[config.mk]
export PLATFORM = asap7
export DESIGN_NAME = eth_axil_master
export DESIGN_NICKNAME = d
export VERILOG_FILES = /design/src/rtl/eth_axil_pkg.sv /design/src/rtl/eth_axil_master.sv
export SDC_FILE = /design/constraint.sdc
export NUM_CORES = 1
export LEC_CHECK = 0
export BUFFER_PORTS_ARGS = -buffer_cell BUFx3_ASAP7_75t_R
export CAP_MARGIN = 40
export CELL_PAD_IN_SITES_DETAIL_PLACEMENT = 0
export CELL_PAD_IN_SITES_GLOBAL_PLACEMENT = 1
export CORE_ASPECT_RATIO = 0.7
export CORE_MARGIN = 1.2
export CORE_UTILIZATION = 36
export CORNER = TC
export CTS_BUF_LIST = BUFx8_ASAP7_75t_R
export DETAILED_ROUTE_END_ITERATION = 8
export PLACE_DENSITY_LB_ADDON = 0.05
export SETUP_SLACK_MARGIN = 30.0
export SLEW_MARGIN = 20
export SYNTH_ARGS = -nofsm -noshare
export SYNTH_HDL_FRONTEND = slang
export SYNTH_SLANG_ARGS = --single-unit
[constraint.sdc]
# times in ps, capacitances in fF
create_clock -name clk -period 330 [get_ports clk]
set_clock_uncertainty 15 [all_clocks]
set_input_delay 49.5 -clock clk [delete_from_list [all_inputs] [get_ports clk]]
set_output_delay 49.5 -clock clk [all_outputs]
set_load 2 [all_outputs]
[src/rtl/eth_axil_pkg.sv]
// Shared types and constants for the Ethernet-lite AXI4-Lite initiator.
//   axil_state_t : transaction FSM states
//   AXI_RESP_*   : AXI4-Lite BRESP/RRESP encodings
package eth_axil_pkg;

   typedef enum logic [2:0] {
      S_IDLE,
      S_WR_ADDR,
      S_WR_RESP,
      S_RD_ADDR,
      S_RD_DATA,
      S_RESP
   } axil_state_t;

   localparam logic [1:0] AXI_RESP_OKAY   = 2'b00;
   localparam logic [1:0] AXI_RESP_SLVERR = 2'b10;
   localparam logic [1:0] AXI_RESP_DECERR = 2'b11;

endpackage

[src/rtl/eth_axil_master.sv]
// Single-outstanding AXI4-Lite initiator for the axi_ethernetlite_0 register
// slave. One command on the cmd_* port becomes one AXI4-Lite read or write;
// the result returns on the rsp_* port.
//   clk, rst (async, active-low)
//   cmd_valid/cmd_ready/cmd_write/cmd_addr/cmd_wdata/cmd_wstrb : command in
//   rsp_valid/rsp_ready/rsp_rdata/rsp_resp/rsp_timeout         : response out
//   bus_hung                                                    : sticky hang flag
//   m_axi_*                                                     : AXI4-Lite master
module eth_axil_master
   import eth_axil_pkg::*;
#(
   parameter int unsigned P_AXI_ADDR_WIDTH = 32,
   parameter int unsigned P_AXI_DATA_WIDTH = 32,
   parameter int unsigned P_TIMEOUT_CYCLES = 1023
) (
   input  logic                          clk,
   input  logic                          rst,
   input  logic                          cmd_valid,
   output logic                          cmd_ready,
   input  logic                          cmd_write,
   input  logic [P_AXI_ADDR_WIDTH-1:0]   cmd_addr,
   input  logic [P_AXI_DATA_WIDTH-1:0]   cmd_wdata,
   input  logic [P_AXI_DATA_WIDTH/8-1:0] cmd_wstrb,
   output logic                          rsp_valid,
   input  logic                          rsp_ready,
   output logic [P_AXI_DATA_WIDTH-1:0]   rsp_rdata,
   output logic [1:0]                    rsp_resp,
   output logic                          rsp_timeout,
   output logic                          bus_hung,
   output logic [P_AXI_ADDR_WIDTH-1:0]   m_axi_awaddr,
   output logic                          m_axi_awvalid,
   input  logic                          m_axi_awready,
   output logic [P_AXI_DATA_WIDTH-1:0]   m_axi_wdata,
   output logic [P_AXI_DATA_WIDTH/8-1:0] m_axi_wstrb,
   output logic                          m_axi_wvalid,
   input  logic                          m_axi_wready,
   input  logic [1:0]                    m_axi_bresp,
   input  logic                          m_axi_bvalid,
   output logic                          m_axi_bready,
   output logic [P_AXI_ADDR_WIDTH-1:0]   m_axi_araddr,
   output logic                          m_axi_arvalid,
   input  logic                          m_axi_arready,
   input  logic [P_AXI_DATA_WIDTH-1:0]   m_axi_rdata,
   input  logic [1:0]                    m_axi_rresp,
   input  logic                          m_axi_rvalid,
   output logic                          m_axi_rready
);

   localparam int unsigned CNT_MIN  = 11;
   localparam int unsigned CNT_CLOG = $clog2(P_TIMEOUT_CYCLES + 1);
   localparam int unsigned CNT_W    = (CNT_CLOG > CNT_MIN) ? CNT_CLOG : CNT_MIN;
   localparam logic [CNT_W-1:0] TMO_LIMIT = CNT_W'(P_TIMEOUT_CYCLES);

   axil_state_t      state;
   logic [CNT_W-1:0] tmo_cnt;
   logic             aw_done, w_done;
   logic             aw_hs, w_hs, b_hs, ar_hs, r_hs;
   logic             aw_fin, w_fin;
   logic             busy, advance, tmo_hit;

   assign aw_hs   = m_axi_awvalid && m_axi_awready;
   assign w_hs    = m_axi_wvalid  && m_axi_wready;
   assign b_hs    = m_axi_bvalid  && m_axi_bready;
   assign ar_hs   = m_axi_arvalid && m_axi_arready;
   assign r_hs    = m_axi_rvalid  && m_axi_rready;
   assign aw_fin  = aw_done || aw_hs;
   assign w_fin   = w_done  || w_hs;
   assign tmo_hit = (tmo_cnt == TMO_LIMIT);

   // busy: a bus phase is pending; advance: that phase completes this cycle
   always_comb begin
      busy    = 1'b0;
      advance = 1'b0;
      case (state)
         S_WR_ADDR: begin busy = 1'b1; advance = aw_fin && w_fin; end
         S_WR_RESP: begin busy = 1'b1; advance = b_hs;            end
         S_RD_ADDR: begin busy = 1'b1; advance = ar_hs;           end
         S_RD_DATA: begin busy = 1'b1; advance = r_hs;            end
         default:   begin busy = 1'b0; advance = 1'b0;            end
      endcase
   end

   always_ff @(posedge clk or negedge rst) begin
      if (!rst) begin
         state         <= S_IDLE;
         tmo_cnt       <= '0;
         aw_done       <= 1'b0;
         w_done        <= 1'b0;
         cmd_ready     <= 1'b0;
         rsp_valid     <= 1'b0;
         rsp_rdata     <= '0;
         rsp_resp      <= AXI_RESP_OKAY;
         rsp_timeout   <= 1'b0;
         bus_hung      <= 1'b0;
         m_axi_awaddr  <= '0;
         m_axi_awvalid <= 1'b0;
         m_axi_wdata   <= '0;
         m_axi_wstrb   <= '0;
         m_axi_wvalid  <= 1'b0;
         m_axi_bready  <= 1'b0;
         m_axi_araddr  <= '0;
         m_axi_arvalid <= 1'b0;
         m_axi_rready  <= 1'b0;
      end else begin
         // Valids drop on their own handshake in any state, so a slave that
         // finally accepts after a timeout still sees a legal AXI exchange.
         if (aw_hs) m_axi_awvalid <= 1'b0;
         if (w_hs)  m_axi_wvalid  <= 1'b0;
         if (ar_hs) m_axi_arvalid <= 1'b0;

         if (busy) tmo_cnt <= tmo_cnt + 1'b1;

         case (state)
            S_IDLE: begin
               tmo_cnt   <= '0;
               aw_done   <= 1'b0;
               w_done    <= 1'b0;
               cmd_ready <= !bus_hung;
               if (cmd_valid && cmd_ready) begin
                  cmd_ready    <= 1'b0;
                  m_axi_awaddr <= cmd_addr;
                  m_axi_araddr <= cmd_addr;
                  m_axi_wdata  <= cmd_wdata;
                  m_axi_wstrb  <= cmd_wstrb;
                  if (cmd_addr[1:0] != 2'b00) begin
                     rsp_valid   <= 1'b1;
                     rsp_rdata   <= '0;
                     rsp_resp    <= AXI_RESP_SLVERR;
                     rsp_timeout <= 1'b0;
                     state       <= S_RESP;
                  end else if (cmd_write) begin
                     m_axi_awvalid <= 1'b1;
                     m_axi_wvalid  <= 1'b1;
                     state         <= S_WR_ADDR;
                  end else begin
                     m_axi_arvalid <= 1'b1;
                     state         <= S_RD_ADDR;
                  end
               end
            end
            S_WR_ADDR: begin
               aw_done <= aw_fin;
               w_done  <= w_fin;
               if (advance) begin
                  m_axi_bready <= 1'b1;
                  state        <= S_WR_RESP;
               end
            end
            S_WR_RESP: begin
               if (advance) begin
                  m_axi_bready <= 1'b0;
                  rsp_valid    <= 1'b1;
                  rsp_rdata    <= '0;
                  rsp_resp     <= m_axi_bresp;
                  rsp_timeout  <= 1'b0;
                  state        <= S_RESP;
               end
            end
            S_RD_ADDR: begin
               if (advance) begin
                  m_axi_rready <= 1'b1;
                  state        <= S_RD_DATA;
               end
            end
            S_RD_DATA: begin
               if (advance) begin
                  m_axi_rready <= 1'b0;
                  rsp_valid    <= 1'b1;
                  rsp_rdata    <= m_axi_rdata;
                  rsp_resp     <= m_axi_rresp;
                  rsp_timeout  <= 1'b0;
                  state        <= S_RESP;
               end
            end
            S_RESP: begin
               if (rsp_ready) begin
                  rsp_valid <= 1'b0;
                  cmd_ready <= !bus_hung;
                  state     <= S_IDLE;
               end
            end
            default: state <= S_IDLE;
         endcase

         // A handshake landing on the limit cycle wins: the slave has already
         // consumed it, so the transaction completes normally.
         if (busy && !advance && tmo_hit) begin
            m_axi_bready <= 1'b0;
            m_axi_rready <= 1'b0;
            rsp_valid    <= 1'b1;
            rsp_rdata    <= '0;
            rsp_resp     <= AXI_RESP_SLVERR;
            rsp_timeout  <= 1'b1;
            bus_hung     <= 1'b1;
            state        <= S_RESP;
         end
      end
   end

endmodule

==> results of run 1 <==
report_power, final:
part / switching (W) / internal [W]
logic: 0.000798 / 0.000944
registers: 0.0000642 / 0.000742
clock network: 0.000170 / 0.000221
kinds of logic (layout without fill, tap and decap cells):
| group | Yosys count | count (layout) | share of synthesized area |
|---|---|---|---|
| simple gates | 141 | 141 | 0.146 |
| other cells | 1 | 127 | 0.000490 |
| buf+inv | 184 | 506 | 0.118 |
| compound gates | 173 | 173 | 0.185 |
| fa+ha+maj | 1 | 1 | 0.00147 |
| xor+xnor | 5 | 5 | 0.00898 |
| flops | 127 | 127 | 0.539 |
per-stage QoR:
step	setup TNS [ps]	hold slack, ps	area [µm²]	power (W)
2_1_floorplan	-621	13.3	95.6	0.00187
3_3_place_gp	-647	42.5	120	0.00236
3_5_place_dp	-885	43.0	120	0.00237
4_1_cts	-765	3.54	128	0.00287
5_1_grt	-1168	-0.189	134	0.00305
6_report	-762	4.77	134	0.00294
worst max-delay path, delay by kind of cell, from the launching register on:
kind            cells  cell delay (ps)
flops               1               62
simple gates        4              138
compound gates      2               57
buf+inv             3               59
path summary, 6_finish.rpt:
path / endpoint / slack [ps] / cells past startpoint
setup / recovery: rsp_rdata[0] / -24 / 9
hold / removal: m_axi_araddr[26] / 5 / 3
setup reg to reg: rsp_rdata[0] / -24 / 9
hold reg to reg: aw_done / 42 / 1
max in group asynchronous: m_axi_araddr[2] / 245 / 3
min in group asynchronous: m_axi_wdata[12] / 16 / 3
registers in the layout, summed over array words and instances (netlist names):
register	flops
aw_done	1
m_axi_araddr	32
rsp_valid	1
m_axi_wdata	32
bus_hung	1
m_axi_wvalid	1
m_axi_rready	1
state	3
m_axi_wstrb	4
rsp_resp	2
rsp_rdata	32
cmd_ready	1
w_done	1
m_axi_bready	1
m_axi_awvalid	1
tmo_cnt	11
rsp_timeout	1
m_axi_arvalid	1
final cells by class:
cell class	instances	area, µm²
clock buffer	21	3.67
clock inverter	9	0.539
fill	1322	108
inverter	122	5.54
multi-input combinational	320	33.8
sequential	127	48.1
tap	96	2.80
tie	127	5.55
timing repair buffer	350	33.9
timing repair inverter	4	0.437
layout by cell type, fill, tap and decap left out, types with 14 or more instances in the layout:
master       instances
BUFx3              303
INVx1              122
BUFx8               21
TIEHIx1            127
AND2x2              32
AND2x4              39
OA21x2              47
BUFx6f              22
OR3x1               14
AO21x1             109
DFFASRHQNx1        127
per-layer routing:
metal | share of wire | track usage | up-vias
M4 | 0.11 | 0.0409 | 176
M5 | 0.063 | 0.0330 | 0
M3 | 0.42 | 0.155 | 511
M6 | 0 | 0 | 0
M1 | - | - | 2709
M2 | 0.41 | 0.205 | 3966
M7 | 0 | 0 | -
timing repair:
item | in CTS | in global routing
pin swaps | 15 | 45
gates resized for setup | 31 | 81
endpoints found under the setup margin | 95 | 111
gates cloned | 3 | 9
hold buffers | 10 | 0
setup buffers | 15 | 11
hold endpoints to repair | 26 | 0
==> summary.txt, run 1 <==
Route
  • Initial drt markers: 123
  • Drt drc: 0
  • Routed WL: 2480 µm
  • WL/cell: 2.11 µm
  • M4 wire len: 271 µm
  • DR WL M3: 1040 µm
  • M2 WL: 1010 µm
  • Number of iterations in the first detailed-routing pass: 5
  • Post-route ant nets: 0
  • DR vias: 7362
  • Via density: 6.26

Logic synthesis
  • Synth unique cells: 37
  • Share of the synthesized area in the top cell type: 0.539
  • Top FF cell, synth: DFFASRHQNx1
  • Seq cells post-synth: 127
  • Top cells by area, synth: DFFASRHQNx1, AO21x1, AND2x2, INVx1, OA21x2
  • Gate count after technology mapping: 632
  • Area leader, netlist: DFFASRHQNx1
  • Cell area after synthesis: 89.3 µm²
  • Most frequent cell after synthesis: DFFASRHQNx1
  • Avg Inst Size Synth: 0.141 µm²
  • Synth top cells by count: DFFASRHQNx1, INVx1, AO21x1
  • Sequential area share after synthesis: 0.539
  • Yosys Warn Count: 1
  • Asr flop ratio synth: 1.00

Floorplan
  • I/O pin count: 257
  • Die area: 331 µm²
  • Die Y: 15.6 µm
  • Core Region: 243 µm²
  • Initial Util: 0.368
  • Row cnt: 48
  • Die width: 21.2 µm

Final layout
  • ANT cells: 0
  • Non-Filler Instances: 1176
  • Final core utilization: 0.553
  • Layout cell share with drive strength beyond 1: 0.493
  • Final nets: 1183
  • Synthesis-to-layout area growth: 50.5%

STA
  • Crit path time final: 354 ps
  • Max Clk Rate: 2.83 GHz
  • Final cycle utilization of the critical path: 1.07
  • Relative slew margins: 0.619
  • Final max-slew violation count: 0
  • Worst-Margin Slew: 122 ps
  • Final hold violation count: 0
  • Final Worst Setup Slack: -23.8 ps
  • Setup violations, final: 37
  • Unrepaired setup endpoints after global routing: yes

Place
  • Hpwl dp: 1800 µm
  • DP Cell Count: 1098
  • PortBufs: 256
  • Gpl congestion: 0.573
  • Pre-CTS setup slack: -28.5 ps

Power
  • Worst vdd ir: 5.80 mV
  • Pwr per Cell Area: 21900 mW/mm²
  • Leak pwr: 121 nW

Setup path
  • Crit path cell chain: OR4x1, OR5x1, NOR2x1, NAND3x2, AO211x2, BUFx6f, BUFx6f, INVx8, OA21x2
  • Cell mode on critical path: BUFx6f
  • CP max stage delay: 62 ps
  • Worst Path Required: 358 ps
  • Crit-path max FO: 9
  • Critical path startpoint: tmo_cnt[7]
  • Kind of critical path: reg -> reg
  • Crit. End Element: flip-flop
  • Worst flop-to-flop path startpoint: tmo_cnt[7]
  • Worst Path Arrival: 382 ps
  • CP Launch Type: flip-flop
  • Critical path's slowest cell: DFFASRHQNx1

Clock network
  • Clock latency at the later pin of the worst-skew pair: 62 ps
  • Htree depth: 4
  • Reg clk slew, reported paths: 15 ps
  • Clock Path Buffers: 2
  • TritonCTS clock tree: done
  • # clock sinks: 127
  • Cts bufs inserted: 17
  • CTS root buf: BUFx8

Global routing
  • Grt total ovfl: 0
  • Vias in the first global route: 6914
  • First-pass GRT wire length: 3700 µm
  • Largest net degree at the start of global routing: 56
  • GRT Resource Usage Total: 0.0877

Status
  • Failing checks: negative setup slack
  • Status: finished, violations left

Worst hold path
  • Hold Crit Class: in -> reg
  • Hold_sp: cmd_addr[26]

Flow run
  • Max cap viols: 0
No activity file was read; power rests on OpenSTA's default activity.
==> run 2, diff against run 1 <==
--- a/config.mk
+++ b/config.mk
@@ -11,7 +11,7 @@
 export CELL_PAD_IN_SITES_GLOBAL_PLACEMENT = 1
 export CORE_ASPECT_RATIO = 0.7
 export CORE_MARGIN = 1.2
-export CORE_UTILIZATION = 36
+export CORE_UTILIZATION = 43
 export CORNER = TC
 export CTS_BUF_LIST = BUFx8_ASAP7_75t_R
 export DETAILED_ROUTE_END_ITERATION = 8
==> constraint.sdc (replaced) <==
# times in ps, capacitances in fF
create_clock -name clk -period 420 [get_ports clk]
set_clock_uncertainty 15 [all_clocks]
set_input_delay 63 -clock clk [delete_from_list [all_inputs] [get_ports clk]]
set_output_delay 63 -clock clk [all_outputs]
set_load 2 [all_outputs]
==> summary.txt, run 2 (synthesis gave the netlist of run 1 again) <==
Setup path
  • Crit path cell chain: BUFx6f, OR2x2, OR3x2, NAND3x2, AO211x2, BUFx6f, AO21x1, OA21x2
  • FF-to-FF End: rsp_rdata[17]
  • Worst Path Required: 448 ps
  • Kind of critical path: reg -> reg
  • Crit. End Element: flip-flop
  • R2R setup slack: 37 ps
  • Crit-path max FO: 25
  • Cell mode on critical path: BUFx6f
  • Worst flop-to-flop path startpoint: state[0]
  • Critical path's slowest cell: DFFASRHQNx1
  • CP bufs+invs: 2
  • Reg2reg path depth: 8
  • CP max stage delay: 82 ps
  • CP Launch Type: flip-flop
  • Delay-heaviest family, CP: simple AND/OR/NAND/NOR gates
  • Worst Path Arrival: 411 ps

Power
  • Tot Pwr: 0.00212 W
  • Worst vdd ir: 4.26 mV
  • Pwr per Cell Area: 17400 mW/mm²
  • Leak pwr: 95.6 nW

STA
  • Unrepaired setup endpoints after global routing: no
  • Final max-slew violation count: 0
  • Setup TNS: 0 ps
  • Final hold violation count: 0
  • Max Clk Rate: 2.61 GHz
  • Final cycle utilization of the critical path: 0.911
  • Crit path time final: 383 ps
  • Min Hold Slack: 5.99 ps
  • Worst-Margin Slew: 118 ps
  • Relative slew margins: 0.630
  • Setup violations, final: 0

Route
  • Initial drt markers: 120
  • M4 wire len: 295 µm
  • Post-route ant nets: 0
  • DR vias: 6899
  • Routed WL: 2210 µm
  • DR WL M3: 904 µm
  • Drt drc: 0
  • WL/cell: 2.02 µm
  • M2 WL: 860 µm
  • Via density: 6.29
  • Number of iterations in the first detailed-routing pass: 4

Final layout
  • Commonest non-fill, non-tap cell in the layout: BUFx3
  • Layout cell share with drive strength beyond 1: 0.450
  • Final nets: 1109
  • Regs by FF count: m_axi_araddr: 32 flops, m_axi_wdata: 32 flops, rsp_rdata: 32 flops
  • Most frequent cells in the layout: BUFx3, DFFASRHQNx1, TIEHIx1
  • ANT cells: 0
  • Synthesis-to-layout area growth: 36.5%
  • Final core utilization: 0.597

Floorplan
  • Initial Util: 0.438
  • Die width: 19.6 µm
  • Row cnt: 44
  • Die area: 284 µm²
  • Die Y: 14.5 µm
  • I/O pin count: 257
  • Core Region: 204 µm²

Place
  • Gpl congestion: 0.587
  • PortBufs: 256
  • Hpwl dp: 1680 µm

Clock network
  • Htree depth: 4
  • # clock sinks: 127
  • CTS root buf: BUFx8
  • Clock Path Buffers: 2
  • Reg clk slew, reported paths: 18 ps
  • Cts bufs inserted: 17
  • Clock latency at the later pin of the worst-skew pair: 64 ps
  • TritonCTS clock tree: done

Worst hold path
  • Hold Path Sink: m_axi_wdata[6]
  • Hold Crit Class: in -> reg
  • Hold Path Depth: 2
  • Hold_sp: cmd_wdata[6]

Global routing
  • Vias in the first global route: 6449
  • Largest net degree at the start of global routing: 69
  • Grt total ovfl: 0
  • First-pass GRT wire length: 3420 µm
  • GRT Resource Usage Total: 0.0948

Status
  • Status: complete, no violations

Flow run
  • Max cap viols: 0
run 2: worst max path at each step:
stage / start / end / slack (ps) / cells past startpoint
after floorplan: tmo_cnt[0] / rsp_rdata[17] / 70 / 9
after global placement: state[1] / rsp_rdata[25] / 36 / 8
after detailed placement: state[1] / rsp_rdata[9] / 26 / 8
after CTS: state[0] / rsp_rdata[26] / 35 / 8
after global routing: state[0] / rsp_rdata[17] / 31 / 8
final: state[0] / rsp_rdata[17] / 37 / 8
run 2: area by class of cell:
cell class	count	area [µm²]
Timing Repair Buffer	280	24.9
Multi-Input combinational cell	320	30.5
Sequential cell	127	48.1
Clock inverter	14	1.56
Tie cell	127	5.55
Fill cell	1145	82.2
Clock buffer	18	3.15
Tap cell	88	2.57
Inverter	122	5.44
run 2: power breakdown:
part | internal (W) | leakage [nW] | switching (W)
Combinational | 0.000605 | 68.4 | 0.000558
Sequential | 0.000582 | 21.3 | 0.0000563
Clock | 0.000163 | 5.93 | 0.000160
run 2: timing repair:
item,4_1_cts,5_1_grt
cloned,0,0
resized for setup,0,2
hold buffers,4,0
setup endpoints to repair,25,26
pin swaps,1,2
endpoints found under the hold margin,20,0
setup buffers,2,3
run 2: metal layers:
metal,global-route usage,vias to the layer above,share of wire
M4,0.0507,165,0.13
M3,0.160,519,0.41
M7,0,-,0
M1,-,2563,-
M6,0,0,0
M2,0.221,3652,0.39
M5,0.0408,0,0.067
run 2: per-stage QoR:
step                      cell area [µm²]  setup slack, ps  instances
after floorplan                      94.8             70.0        758
after global placement                116             35.9       1055
after detailed placement              116             26.3       1055
after CTS                             122             34.9       1093
after global routing                  122             30.8       1096
final                                 122             37.3       1096
